===== config.mk =====
export PLATFORM = asap7
export DESIGN_NAME = imem_loader
export DESIGN_NICKNAME = d
export VERILOG_FILES = /design/src/rtl/imem_loader.sv
export SDC_FILE = /design/constraint.sdc
export NUM_CORES = 1
export LEC_CHECK = 0
export BUFFER_PORTS_ARGS = -buffer_cell BUFx2_ASAP7_75t_R
export CAP_MARGIN = 15
export CORE_UTILIZATION = 49
export CORNER = TC
export CTS_BUF_LIST = BUFx4_ASAP7_75t_R
export DETAILED_ROUTE_END_ITERATION = 8
export PLACE_DENSITY = 0.83
export SETUP_SLACK_MARGIN = 10.0
export SLEW_MARGIN = 15
export SYNTH_ARGS = -nofsm -noshare
export SYNTH_HDL_FRONTEND = slang
export SYNTH_SLANG_ARGS = --single-unit

===== constraint.sdc =====
# times in ps, capacitances in fF
create_clock -name clk -period 500 [get_ports clk]
set_input_delay 150 -clock clk [delete_from_list [all_inputs] [get_ports clk]]
set_output_delay 150 -clock clk [all_outputs]
set_load 2 [all_outputs]

===== src/rtl/imem_loader.sv =====
// Byte-stream program loader for cpu_core: packs little-endian bytes into instruction words,
// writes them to imem, and gates the core enable around loading.
module imem_loader #(
  parameter int unsigned          NB_INSTRUCTION  = 32,
  parameter int unsigned          IMEM_ADDR_WIDTH = 5,
  parameter logic [NB_INSTRUCTION-1:0] END_WORD   = 32'hFFFF_FFFF,
  parameter logic [7:0]           CMD_LOAD        = 8'h4C,
  parameter logic [7:0]           CMD_RUN         = 8'h52,
  parameter logic [7:0]           CMD_HALT        = 8'h48
) (
  input  logic                       clk,
  input  logic                       i_rst,
  input  logic [7:0]                 i_rx_data,
  input  logic                       i_rx_valid,
  output logic [NB_INSTRUCTION-1:0]  o_imem_data,
  output logic [IMEM_ADDR_WIDTH-1:0] o_imem_waddr,
  output logic                       o_imem_wen,
  output logic [1:0]                 o_mem_wsize,
  output logic                       o_cpu_en,
  output logic                       o_busy,
  output logic                       o_load_done,
  output logic                       o_err
);

  // state   | meaning
  // ST_IDLE | core stopped, waiting for 'L' or 'R'
  // ST_LOAD | core stopped, every byte is program data
  // ST_RUN  | core enabled, waiting for 'H' or 'L'
  typedef enum logic [1:0] {ST_IDLE, ST_LOAD, ST_RUN} state_t;

  localparam int unsigned NB_SHIFT = NB_INSTRUCTION - 8;
  localparam logic [IMEM_ADDR_WIDTH-1:0] LAST_ADDR = {{(IMEM_ADDR_WIDTH-2){1'b1}}, 2'b00};
  localparam logic [IMEM_ADDR_WIDTH-1:0] WORD_STEP = IMEM_ADDR_WIDTH'(4);

  state_t                       state_q, state_d;
  logic [1:0]                   cnt_q, cnt_d;
  logic [NB_SHIFT-1:0]          shift_q, shift_d;
  logic [IMEM_ADDR_WIDTH-1:0]   addr_q, addr_d;
  logic                         full_q, full_d;
  logic                         wen_q, wen_d;
  logic [NB_INSTRUCTION-1:0]    data_q, data_d;
  logic [IMEM_ADDR_WIDTH-1:0]   waddr_q, waddr_d;
  logic                         done_q, done_d;
  logic                         err_q, err_d;
  logic [NB_INSTRUCTION-1:0]    word_c;

  assign word_c = {i_rx_data, shift_q};

  always_ff @(posedge clk) begin
    if (i_rst) begin
      state_q <= ST_IDLE;
      cnt_q   <= '0;
      shift_q <= '0;
      addr_q  <= '0;
      full_q  <= 1'b0;
      wen_q   <= 1'b0;
      data_q  <= '0;
      waddr_q <= '0;
      done_q  <= 1'b0;
      err_q   <= 1'b0;
    end else begin
      state_q <= state_d;
      cnt_q   <= cnt_d;
      shift_q <= shift_d;
      addr_q  <= addr_d;
      full_q  <= full_d;
      wen_q   <= wen_d;
      data_q  <= data_d;
      waddr_q <= waddr_d;
      done_q  <= done_d;
      err_q   <= err_d;
    end
  end

  always_comb begin
    state_d = state_q;
    cnt_d   = cnt_q;
    shift_d = shift_q;
    addr_d  = addr_q;
    full_d  = full_q;
    wen_d   = 1'b0;
    data_d  = data_q;
    waddr_d = waddr_q;
    done_d  = 1'b0;
    err_d   = err_q;

    if (i_rx_valid) begin
      unique case (state_q)
        ST_IDLE, ST_RUN: begin
          if (i_rx_data == CMD_LOAD) begin
            state_d = ST_LOAD;
            cnt_d   = '0;
            addr_d  = '0;
            full_d  = 1'b0;
            err_d   = 1'b0;
          end else if (state_q == ST_IDLE && i_rx_data == CMD_RUN) begin
            state_d = ST_RUN;
          end else if (state_q == ST_RUN && i_rx_data == CMD_HALT) begin
            state_d = ST_IDLE;
          end
        end
        ST_LOAD: begin
          cnt_d = cnt_q + 2'd1;
          unique case (cnt_q)
            2'd0: shift_d[7:0]   = i_rx_data;
            2'd1: shift_d[15:8]  = i_rx_data;
            2'd2: shift_d[23:16] = i_rx_data;
            default: begin
              // End marker takes priority over overflow so a full memory can still close cleanly.
              if (word_c == END_WORD) begin
                done_d  = 1'b1;
                state_d = ST_IDLE;
              end else if (full_q) begin
                err_d   = 1'b1;
                state_d = ST_IDLE;
              end else begin
                wen_d   = 1'b1;
                data_d  = word_c;
                waddr_d = addr_q;
                addr_d  = addr_q + WORD_STEP;
                if (addr_q == LAST_ADDR) full_d = 1'b1;
              end
            end
          endcase
        end
        default: state_d = ST_IDLE;
      endcase
    end
  end

  assign o_imem_data  = data_q;
  assign o_imem_waddr = waddr_q;
  assign o_imem_wen   = wen_q;
  assign o_mem_wsize  = 2'b10;
  assign o_cpu_en     = (state_q == ST_RUN);
  assign o_busy       = (state_q == ST_LOAD);
  assign o_load_done  = done_q;
  assign o_err        = err_q;

endmodule


### Yosys cells after proc, flatten, opt, wreduce, memory -nomap -nowiden

Index checks and enable logic that the tools add are counted.
W data, S select, Z words.

| operators by class | value |
|---|---|
| $lt $le $gt $ge | 0 |
| reductions and logical operators | 18 |
| shifts and indexed selects | 0 |
| $mul | 0 |
| bitwise logic cells | 5 |
| multiplexer cells | 26 |
| div/mod/pow operators | 0 |
| $add $sub $neg | 2 |
| eq/ne operators | 16 |

Operator list:

| operator | count |
|---|---|
| $eq A32 B32 Y1 const B | 1 |
| $eq A8 B7 Y1 const B | 3 |
| $mux W5 | 4 |
| $mux W2 | 7 |
| $reduce_and A3 Y1 | 4 |
| $reduce_and A6 Y1 | 2 |
| $mux W1 | 10 |
| $pmux W5 S2 | 1 |
| $reduce_and A5 Y1 | 2 |
| $ne A2 B2 Y1 const B | 4 |
| $pmux W2 S2 | 2 |
| $reduce_or A7 Y1 | 1 |
| $reduce_or A6 Y1 | 1 |
| $add A5 B3 Y5 const B | 1 |
| $eq A5 B5 Y1 const B | 1 |
| $not A1 Y1 | 5 |
| $eq A2 B1 Y1 const B | 2 |
| $eq A2 B2 Y1 const B | 2 |
| $logic_not A2 Y1 | 2 |
| $ne A4 B4 Y1 const B | 1 |
| $pmux W1 S2 | 2 |
| $reduce_and A4 Y1 | 1 |
| $ne A3 B1 Y1 const B | 1 |
| $reduce_or A3 Y1 | 1 |
| 5 further kinds | 6 |

| word-level totals | value |
|---|---|
| latch bits | 0 |
| output and inout bits | 44 |
| ROM bits | 0 |
| memory bits (writable) | 0 |
| memories | 0 |
| register bits | 74 |
| word-level logic and storage cells | 79 |

### Depth between registers and ports, before layout

Gate-level depths: netlist (run 1).

| depth | value |
|---|---|
| word-level depth | 6 |
| mapped depth | 8 |
| depth with buffers taken out | 6 |

### Least setup slack after synthesis (run 1)

Ideal clock, no wire load.

| path | value |
|---|---|
| path kind | in2reg |
| start point | in i_rx_valid |
| end point | reg shift_q[14] |
| library setup time | 20.1 ps |
| stages | 8 |
| arrival time | 362.2 ps |
| path buffers | 3 |
| path slack | 117.6 ps |
| cell sequence | BUFx2 > INVx1 > OR3x1 > OR3x1 > BUFx2 > BUFx2 > NAND2x1 > OA211x2 |

| on the way | value |
|---|---|
| longest elaborated chain between the ends | 1 |

RTL lines:

| what | line | source |
|---|---|---|
| start: declaration | 14 | `input logic i_rx_valid,` |
| $reduce_and A3 Y1 (no source line) | -- |  |
| end signal: assignment | 64 | `shift_q <= shift_d;` |
| end: declaration | 37 | `logic [NB_SHIFT-1:0] shift_q, shift_d;` |

Every way passes these cells.
A chain may end at the register's enable or synchronous reset.

### Worst setup path after layout (run 1)

| path | value |
|---|---|
| start point | reg state_q[0] |
| end point | out o_busy |

| on the way | value |
|---|---|
| longest elaborated chain between the ends | 1 |

RTL lines:

| what | line | source |
|---|---|---|
| start: declaration | 35 | `state_t state_q, state_d;` |
| start signal: assignment | 62 | `state_q <= state_d;` |
| $eq A2 B1 Y1 | 136 | `assign o_busy = (state_q == ST_LOAD);` |
| end: declaration | 20 | `output logic o_busy,` |

Every way passes these cells.

==> results of run 1 <==
[cell usage in the layout (no fill, tap or decap), types with 2 or more instances in the layout]
master / n
OA21x2_ASAP7_75t_R: 5
INVx2_ASAP7_75t_R: 3
OR3x1_ASAP7_75t_R: 8
BUFx6f_ASAP7_75t_R: 2
AOI211x1_ASAP7_75t_R: 28
AND4x1_ASAP7_75t_R: 2
OAI21x1_ASAP7_75t_R: 3
TIELOx1_ASAP7_75t_R: 3
OR2x2_ASAP7_75t_R: 3
BUFx3_ASAP7_75t_R: 2
OR4x1_ASAP7_75t_R: 10
INVx1_ASAP7_75t_R: 53
NAND2x1_ASAP7_75t_R: 30
AOI21x1_ASAP7_75t_R: 4
DFFHQNx1_ASAP7_75t_R: 70
AO21x1_ASAP7_75t_R: 13
AND2x2_ASAP7_75t_R: 4
OR5x1_ASAP7_75t_R: 6
BUFx4_ASAP7_75t_R: 12
NOR2x1_ASAP7_75t_R: 4
BUFx2_ASAP7_75t_R: 50
OA211x2_ASAP7_75t_R: 34
AND3x1_ASAP7_75t_R: 30
[per-stage QoR]
stage | power, mW | hold WS, ps | worst slack (ps) | area (sq um)
floorplan | 0.178 | 51.7 | 118 | 46.3
global placement | 0.181 | 53.2 | 79.7 | 49.9
detailed placement | 0.181 | 54.6 | 74.0 | 49.9
CTS | 0.277 | 54.6 | 105 | 51.4
global route | 0.282 | 55.3 | 93.4 | 51.4
finish | 0.276 | 53.7 | 104 | 51.4
[registers in the layout (all words and copies together) (netlist names)]
register	count
o_imem_waddr	3
o_imem_data	32
shift_q	24
o_imem_wen	1
state_q	2
o_load_done	1
o_err	1
full_q	1
cnt_q	2
addr_q	3
[power by group]
part	total (mW)	switching (mW)	internal (mW)
Clock	0.103	0.0572	0.0455
Combinational	0.00885	0.00687	0.00195
Sequential	0.165	0.0000456	0.165
[layout make-up]
class	count	area [sq um]	area share, %
multi-input combinational	188	20.8	40.4
sequential	70	20.4	39.7
timing repair buffer	54	4.11	8.00
inverter	54	2.38	4.62
tap	70	2.04	3.97
clock buffer	12	1.22	2.38
clock inverter	4	0.277	0.539
tie	4	0.175	0.340
[kinds of logic (layout without fill, tap and decap cells)]
| kind of cell | Yosys count | after routing | synth area share, % |
|---|---|---|---|
| AO/OA/AOI/OAI | 88 | 88 | 24.9 |
| buffers and inverters | 83 | 124 | 10.7 |
| flip-flops | 70 | 70 | 44.1 |
| other | 2 | 4 | 0.189 |
| AND/OR/NAND/NOR | 100 | 100 | 20.0 |
[how the worst max path moves through the flow]
stage | end | from | slack, ps
after floorplan | shift_q[14]$_SDFFE_PP0P_ | i_rx_valid | 118
after global placement | addr_q[4]$_SDFFE_PP0P_ | i_rx_data[6] | 80
after detailed placement | addr_q[4]$_SDFFE_PP0P_ | i_rx_data[6] | 74
after CTS | o_busy | state_q[0]$_SDFFE_PP0P_ | 105
after global routing | o_busy | state_q[0]$_SDFFE_PP0P_ | 93
final | o_busy | state_q[0]$_SDFFE_PP0P_ | 104
[per-layer routing]
layer | vias up | GRT usage, %
M2 | 1616 | 18.1
M3 | 205 | 15.0
M4 | 43 | 2.91
M6 | 0 | 0
M1 | 1255 | -
M7 | - | 0
M5 | 0 | 2.68
==> summary.txt, run 1 <==
Status
  • Outcome: complete, no violations

Power and ir drop
  • Worst voltage drop across the vdd grid: roughly 1.7 mV
  • Leakage power total: 47.6 nW
  • Areal power density over the cells: 5380 nW/um^2

Worst setup path
  • Longest individual stage delay on the worst path: about 75 ps
  • Family with the most delay on the worst path: flip-flops
  • Top fanout value on the critical path: 7
  • Signal arrival time at the worst endpoint: 246 ps
  • Total number of cells along the worst setup path: 4
  • Setup slack of the most critical reg-to-reg path: 131 ps
  • Ordered list of cells on the worst path: INVx1 > NAND2x1 > INVx2 > BUFx2
  • CP max stage cell: DFFHQNx1_ASAP7_75t_R
  • Sum of buffers and inverters on the critical path: 3
  • Start-to-end type of the worst setup path: register to output port
  • Kind of capture point of the worst setup path: output port
  • Reg-to-Reg End: o_imem_data[22]$_SDFFE_PP0P_
  • R2R Path Start: state_q[0]$_SDFFE_PP0P_
  • CP Launch Type: register
  • FF-to-FF path depth: 7
  • Critical path required time: between 300 and 400 ps

Clock network
  • Post-cts repair resize count: 0
  • TritonCTS clock tree: done
  • Clock tree sinks: 70
  • Clk pin slew, worst setup/hold paths: 23 ps
  • Root buf cell: BUFx4_ASAP7_75t_R
  • Latest clock arrival within the worst-skew pair: 63 ps
  • Maximum clock insertion buffer count: 2
  • Maximum level of the CTS H-tree: 3
  • Post CTS Setup Buffer Count: 0
  • Hold_buf cts: 0
  • Total CTS buffers: 9

Min path
  • Worst Hold Launch: o_err$_SDFFE_PP0P_
  • Hold Path Sink: o_err$_SDFFE_PP0P_
  • Classification of the worst-slack hold path: register to register
  • Depth of the worst hold-timing path: 1

Drt
  • Overall via count from detail_route: about 3,100
  • Routed wire length: between 800 and 900 um
  • Routed M2 length: 324 um
  • Uppermost layer routed: M5
  • Wire length per cell after detailed routing: 1.90 um
  • M3 wire len: about 420 um
  • Total length of routed M4 wires: approximately 94 um
  • Per-cell via count in the routed design: about 6.8
  • Count of nets left with antenna violations after detail routing: 0
  • Number of design-rule violations left by the first detailed-router iteration: 59
  • First-pass iteration count of the detailed router: 4
  • DRC: 0

Synth
  • Most used standard cell by instance count after synthesis: DFFHQNx1_ASAP7_75t_R
  • Flops & latches, synth: 70
  • Warning count from the yosys run: 1
  • Average cell area after synthesis: about 0.13 sq um
  • Sequential area share after synthesis: between 40% and 50%
  • Top flip-flop cell by instance count after synthesis: DFFHQNx1_ASAP7_75t_R
  • Synth top cells by count: DFFHQNx1_ASAP7_75t_R, INVx1_ASAP7_75t_R, OA211x2_ASAP7_75t_R, AND3x1_ASAP7_75t_R, NAND2x1_ASAP7_75t_R
  • Top-area cell type share of the netlist area: between 40% and 50%
  • Count of distinct cell types in the synthesized netlist: 27
  • Post-Syn Instances: between 300 and 400
  • Netlist area before placement: 46.3 sq um
  • Async set or reset register ratio after synthesis: 0%
  • Biggest area consumer among synthesized cells: DFFHQNx1_ASAP7_75t_R
  • Most area-consuming cells after synthesis: DFFHQNx1_ASAP7_75t_R, AOI211x1_ASAP7_75t_R, OA211x2_ASAP7_75t_R, AND3x1_ASAP7_75t_R, NAND2x1_ASAP7_75t_R

STA
  • Number of max-slew violations in the final report: 0
  • Final setup vio count: 0
  • Post-layout minimum cycle time: 396 ps
  • Number of failing hold endpoints at the final stage: 0
  • Setup repair after global routing missed its margin: no
  • Post-route fraction of the period consumed by the critical path: 79.2%
  • Achievable Freq: 2520 MHz
  • Max Clock Skew: 3.77 ps
  • Worst relative slew slack: about a third
  • Slew at the pin closest to its max-slew limit: ~210 ps
  • Sum of negative setup slack: 0 ps

Cells and area
  • Number of diodes added for antenna fixing: 0
  • Layout fillers: 490
  • Fraction of layout cells with a size suffix above 1: 30.6%
  • Final core utilization: 56.3%
  • Area Overhead vs Synth: 11.1%
  • Total Nets Final: 392
  • Finished Layout Cells: roughly 460

Place
  • Total placed cells including tap cells: 440
  • Routability cong.: about 0.54
  • Input/output buffers: 50
  • DP HPWL: around 610 um

Floorplan
  • Placeable Area: ~91 sq um
  • Row cnt: 35
  • Count of pins on the block boundary: 55
  • Effective utilization at floorplan: 50.6%
  • Die width: 11.7 um
  • Die Y-Extent: 11.7 um
  • Die outline area: ~140 sq um

GRT
  • Overflow after GRT: 0
  • First-pass GRT wire length: ~1400 um
  • Pin count of the biggest net entering global routing: 40
  • All-Layer GR Usage: 7.89%
  • Via count of the first global-routing pass: 2,977

Run
  • # Max-Cap Violations: 0
Note: power is estimated with default switching activity, not from simulation.
==> run 2: changes to the inputs <==
PLACE_DENSITY = 0.85   (was 0.83)
clock period = 330 ps   (was 500 ps; I/O delays follow)
==> run 2 against run 1 <==
Clock skew is 0.11 ps higher. Global-route usage is 0.13 points higher. Sequential share of layout area is 1.6 points lower. Largest cell class unchanged. Register-to-register slack worse by 120 ps. Worst hold slack better by 1.4 ps. Utilization is 2.4 points higher. Flip-flop and latch count stayed put. Critical path type is now register to register. Clock power is 49% higher. Largest power group unchanged. Die area stayed put.
==> summary.txt, run 2 (synthesized netlist as in run 1, its figures left out) <==
Power and ir drop
  • Worst voltage drop across the vdd grid: about 2.4 mV
  • Areal power density over the cells: 7810 nW/um^2
  • Overall Power: 0.419 mW
  • Leakage power total: 52.0 nW

Min path
  • Depth of the worst hold-timing path: 1
  • Worst Hold Launch: o_err$_SDFFE_PP0P_
  • Hold Path Sink: o_err$_SDFFE_PP0P_
  • Classification of the worst-slack hold path: register to register

Worst setup path
  • CP Launch Type: register
  • Top fanout value on the critical path: 23
  • Critical path required time: 387 ps
  • Kind of capture point of the worst setup path: register
  • FF-to-FF path depth: 7
  • Start-to-end type of the worst setup path: register to register
  • R2R Path Start: shift_q[2]$_SDFFE_PP0P_
  • Setup slack of the most critical reg-to-reg path: 14 ps
  • Reg-to-Reg End: o_imem_data[27]$_SDFFE_PP0P_
  • Signal arrival time at the worst endpoint: 373 ps

Floorplan
  • Count of pins on the block boundary: 55
  • Placeable Area: 91.3 sq um
  • Die Y-Extent: 11.7 um
  • Row cnt: 35
  • Effective utilization at floorplan: a little over 50%
  • Die width: around 12 um
  • Die outline area: between 100 and 150 sq um

Drt
  • DRC: 0
  • Number of design-rule violations left by the first detailed-router iteration: 86
  • Per-cell via count in the routed design: 6.74
  • First-pass iteration count of the detailed router: 3
  • Overall via count from detail_route: 3,235
  • Routed wire length: 885 um
  • Count of nets left with antenna violations after detail routing: 0
  • Wire length per cell after detailed routing: 1.84 um

STA
  • Setup repair after global routing missed its margin: yes
  • Number of max-slew violations in the final report: 0
  • Post-layout minimum cycle time: 316 ps
  • Worst relative slew slack: 68.5%
  • Least setup slack across all paths after layout: ~14 ps
  • Final setup vio count: 0
  • Achievable Freq: roughly 3200 MHz
  • Post-route fraction of the period consumed by the critical path: 95.6%
  • Worst hold slack across all endpoints: 55.1 ps
  • Slew at the pin closest to its max-slew limit: 101 ps
  • Max Clock Skew: 3.88 ps
  • Sum of negative setup slack: 0 ps
  • Number of failing hold endpoints at the final stage: 0

Clock network
  • Total CTS buffers: 9
  • Maximum clock insertion buffer count: 2
  • TritonCTS clock tree: done
  • Root buf cell: BUFx4_ASAP7_75t_R
  • Latest clock arrival within the worst-skew pair: 62 ps
  • Clock tree sinks: 70
  • Hold_buf cts: 0
  • Clk pin slew, worst setup/hold paths: 23 ps
  • Maximum level of the CTS H-tree: 3

GRT
  • First-pass GRT wire length: 1410 um
  • Pin count of the biggest net entering global routing: 38
  • Overflow after GRT: 0
  • Via count of the first global-routing pass: 3,085
  • All-Layer GR Usage: 8.03%

Status
  • Outcome: complete, no violations

Place
  • DP HPWL: 659 um
  • Input/output buffers: 50
  • Routability cong.: about 0.54
  • Total cell area at the placement stage: between 50 and 60 sq um
  • Worst setup timing slack at the placement stage: -10.5 ps
  • Total placed cells including tap cells: 459

Run
  • # Max-Cap Violations: 0

Cells and area
  • Most common cell after layout, fill and taps aside: DFFHQNx1_ASAP7_75t_R
  • Number of diodes added for antenna fixing: 0
  • Area Overhead vs Synth: 15.9%
  • Fraction of layout cells with a size suffix above 1: 34.9%
  • Total Nets Final: around 420
  • Final core utilization: between 50% and 60%
  • Final standard cell area without fillers: ~54 sq um
  • Top library cells by usage in the layout, fill and taps aside: DFFHQNx1_ASAP7_75t_R, INVx1_ASAP7_75t_R, BUFx2_ASAP7_75t_R, OA211x2_ASAP7_75t_R, AND3x1_ASAP7_75t_R
  • Finished Layout Cells: 480
  • Layout fillers: 477
  • Flip-flop count of the largest register after layout: 32
==> run 2: per-layer routing <==
| layer | wire (um) | share of wire, % | track usage, % |
|---|---|---|---|
| M2 | 320 | 36 | 16.7 |
| M3 | 430 | 49 | 16.0 |
| M4 | 86 | 9.7 | 2.73 |
| M5 | 47 | 5.3 | 3.83 |
| M6 | 0 | 0 | 0 |
| M7 | 0 | 0 | 0 |
==> run 2: area by class of cell <==
type	count	area, sq um	share of cell area [%]
repair buffers	78	6.30	11.7
clock inverters	6	0.452	0.843
tie cells	4	0.175	0.326
well taps	70	2.04	3.81
inverters	54	2.38	4.43
clock buffers	10	1.02	1.90
multi-input cells	188	20.8	38.9
flip-flops and latches	70	20.4	38.1
==> run 2: where the power goes <==
part           switching [mW]  internal (mW)  total [mW]  leakage (nW)
clock network          0.0913         0.0616       0.153          1.68
logic                  0.0112        0.00524      0.0165          35.0
registers           0.0000565          0.249       0.249          15.3
==> run 2: how the worst max path moves through the flow <==
stage	slack (ps)	depth (start not counted)	endpoint	start
4_1_cts	10	7	o_imem_data[27]$_SDFFE_PP0P_	shift_q[2]$_SDFFE_PP0P_
5_1_grt	9	7	o_imem_data[26]$_SDFFE_PP0P_	shift_q[4]$_SDFFE_PP0P_
6_report	14	7	o_imem_data[27]$_SDFFE_PP0P_	shift_q[2]$_SDFFE_PP0P_
3_5_place_dp	-10	8	o_imem_data[27]$_SDFFE_PP0P_	i_rx_data[4]
3_3_place_gp	-3	8	o_imem_data[30]$_SDFFE_PP0P_	i_rx_data[4]
2_1_floorplan	10	8	shift_q[22]$_SDFFE_PP0P_	i_rx_valid
==> run 2: worst max-delay path: stages (launching register included) <==
cell and delay, ps:
DFFHQNx1_ASAP7_75t_R 63, OR4x1_ASAP7_75t_R 43, OR5x1_ASAP7_75t_R 53, NOR2x1_ASAP7_75t_R 23, AOI21x1_ASAP7_75t_R 27, BUFx4f_ASAP7_75t_R 37, AO21x1_ASAP7_75t_R 27, OA211x2_ASAP7_75t_R 35
==> run 2: what timing repair did <==
| item | CTS | global route |
|---|---|---|
| gates resized for setup | 0 | 2 |
| hold endpoints to repair | 0 | 0 |
| setup buffers | 0 | 5 |
| endpoints found under the setup margin | 0 | 23 |
==> run 3: changes to the inputs <==
PLACE_DENSITY = 0.74   (was 0.85)
==> run 3 against run 2 <==
Sequential share of layout area down 0.062 points. Clock power down 3%. Final cell count up 0.42%. Final area up 0.16%. Worst hold slack worse by 0.72 ps. Register-to-register slack better by 3 ps. Die area unchanged. Flip-flop and latch count unchanged. Critical path type unchanged. Critical endpoint unchanged.
==> summary.txt, run 3 (synthesized netlist as in run 1, its figures left out) <==
Power and ir drop
  • Combinational share of power: a little over 4%
  • Switching pwr: 0.102 mW
  • Clock Power Share: 35.7%
  • Cell Int Power: 0.312 mW
  • Switching Fraction: between 20% and 30%
  • Worst voltage drop across the vdd grid: 2.52 mV
  • Leakage power total: about 52 nW
  • Power share of the sequential group: 60.2%
  • Areal power density over the cells: 7710 nW/um^2

Cells and area
  • Fraction of layout cells with a size suffix above 1: 35.2%
  • Layout fillers: about 500
  • Most common cell after layout, fill and taps aside: DFFHQNx1_ASAP7_75t_R
  • Flip-flop count of the largest register after layout: 32
  • Total Nets Final: between 400 and 500
  • Number of diodes added for antenna fixing: 0
  • Final core utilization: 58.8%
  • Area Overhead vs Synth: 16.1%
  • Final standard cell area without fillers: roughly 54 sq um
  • Top library cells by usage in the layout, fill and taps aside: DFFHQNx1_ASAP7_75t_R, INVx1_ASAP7_75t_R, BUFx2_ASAP7_75t_R, OA211x2_ASAP7_75t_R, AND3x1_ASAP7_75t_R

Clock network
  • Maximum clock insertion buffer count: 2
  • Clock tree sinks: 70
  • Total CTS buffers: 9
  • Root buf cell: BUFx4_ASAP7_75t_R
  • Hold_buf cts: 0
  • Maximum level of the CTS H-tree: 3
  • Latest clock arrival within the worst-skew pair: 62 ps
  • TritonCTS clock tree: done
  • Clk pin slew, worst setup/hold paths: 23 ps

STA
  • Final setup vio count: 0
  • Setup repair after global routing missed its margin: no
  • Sum of negative setup slack: 0 ps
  • Post-layout minimum cycle time: 312 ps
  • Number of failing hold endpoints at the final stage: 0
  • Slew at the pin closest to its max-slew limit: 100 ps
  • Least setup slack across all paths after layout: 17.7 ps
  • Worst relative slew slack: between 60 and 70%
  • Post-route fraction of the period consumed by the critical path: 94.6%
  • Max Clock Skew: about 3.9 ps
  • Number of max-slew violations in the final report: 0
  • Worst hold slack across all endpoints: 54.4 ps
  • Achievable Freq: 3200 MHz

Drt
  • Per-cell via count in the routed design: between 6 and 7
  • Routed M2 length: 339 um
  • Number of design-rule violations left by the first detailed-router iteration: 89
  • M3 wire len: around 440 um
  • Count of nets left with antenna violations after detail routing: 0
  • First-pass iteration count of the detailed router: 4
  • Total length of routed M4 wires: between 80 and 90 um
  • DRC: 0
  • Wire length per cell after detailed routing: 1.87 um
  • Overall via count from detail_route: 3,279
  • Routed wire length: approximately 900 um

Worst setup path
  • Signal arrival time at the worst endpoint: 369 ps
  • Longest individual stage delay on the worst path: 64 ps
  • Kind of capture point of the worst setup path: register
  • Critical path required time: 387 ps
  • Top fanout value on the critical path: 22
  • Setup slack of the most critical reg-to-reg path: 18 ps
  • Ordered list of cells on the worst path: OR4x1 > OR5x1 > NOR2x1 > AOI21x1 > BUFx3 > AO21x1 > OA211x2
  • CP max stage cell: DFFHQNx1_ASAP7_75t_R
  • CP Launch Type: register
  • Start-to-end type of the worst setup path: register to register

Place
  • Routability cong.: 0.525
  • Total cell area at the placement stage: 51.9 sq um
  • Input/output buffers: 50
  • Worst setup timing slack at the placement stage: -6.69 ps
  • DP HPWL: between 600 and 700 um

Floorplan
  • Die width: 11.7 um
  • Effective utilization at floorplan: 50.6%
  • Die outline area: around 140 sq um
  • Die Y-Extent: between 10 and 15 um
  • Count of pins on the block boundary: 55
  • Placeable Area: slightly above 90 sq um
  • Row cnt: 35

GRT
  • First-pass GRT wire length: 1460 um
  • All-Layer GR Usage: 8.23%
  • Pin count of the biggest net entering global routing: 38
  • Via count of the first global-routing pass: roughly 3,000
  • Overflow after GRT: 0

Run
  • # Max-Cap Violations: 0

Min path
  • Classification of the worst-slack hold path: register to register

Status
  • Outcome: complete, no violations
## run 3: cell types whose count changed in the layout (fill, tap and decap cells not counted), sizes merged
| cell | previous run | this run |
|---|---|---|
| BUF | 88 | 89 |
| INV | 60 | 61 |
## run 3: power groups by stage
| stage | sequential (mW) | combinational [mW] | clock, mW |
|---|---|---|---|
| after floorplan | 0.260 | 0.00937 | 0 |
| after global placement | 0.260 | 0.0168 | 0 |
| after detailed placement | 0.260 | 0.0169 | 0 |
| after CTS | 0.250 | 0.0169 | 0.150 |
| after global routing | 0.249 | 0.0179 | 0.156 |
| final | 0.250 | 0.0170 | 0.148 |
## run 3: worst paths after layout
check                            from                            to  cells past startpoint
max          shift_q[22]$_SDFFE_PP0P_  o_imem_data[27]$_SDFFE_PP0P_                      7
min                o_err$_SDFFE_PP0P_            o_err$_SDFFE_PP0P_                      1
max reg2reg  shift_q[22]$_SDFFE_PP0P_  o_imem_data[27]$_SDFFE_PP0P_                      7
min reg2reg        o_err$_SDFFE_PP0P_            o_err$_SDFFE_PP0P_                      1
## run 3: timing repair
item / CTS / global route
gates resized for setup: 0 / 1
endpoints found under the setup margin: 0 / 4
setup buffers: 0 / 4
## run 3: stage by stage
stage          total power [mW]  instances
2_1_floorplan             0.270        345
3_3_place_gp              0.277        462
3_5_place_dp              0.277        462
4_1_cts                   0.416        478
5_1_grt                   0.424        482
6_report                  0.414        482
## run 3: area by class of cell
class                           instances  area (sq um)  area share, %
Multi-Input combinational cell        188          20.8           38.8
Sequential cell                        70          20.4           38.0
Timing Repair Buffer                   80          6.44           12.0
Inverter                               54          2.38           4.42
Tap cell                               70          2.04           3.80
Clock buffer                            9         0.919           1.71
Clock inverter                          7         0.496          0.923
Tie cell                                4         0.175          0.326
## run 3: critical path, delay by kind of cell, from the launching register on
family          cells  cell delay [ps]
compound gates      3               85
buf+inv             1               39
simple gates        3              114
flops               1               64
## run 3: layer usage
metal / vias to the layer above / GRT usage (%) / share of wire [%]
M4: 40 / 3.53 / 9.8
M5: 0 / 2.31 / 3.9
M3: 182 / 16.4 / 49
M1: 1307 / - / -
M2: 1750 / 17.9 / 38
M6: 0 / 0 / 0
M7: - / 0 / 0
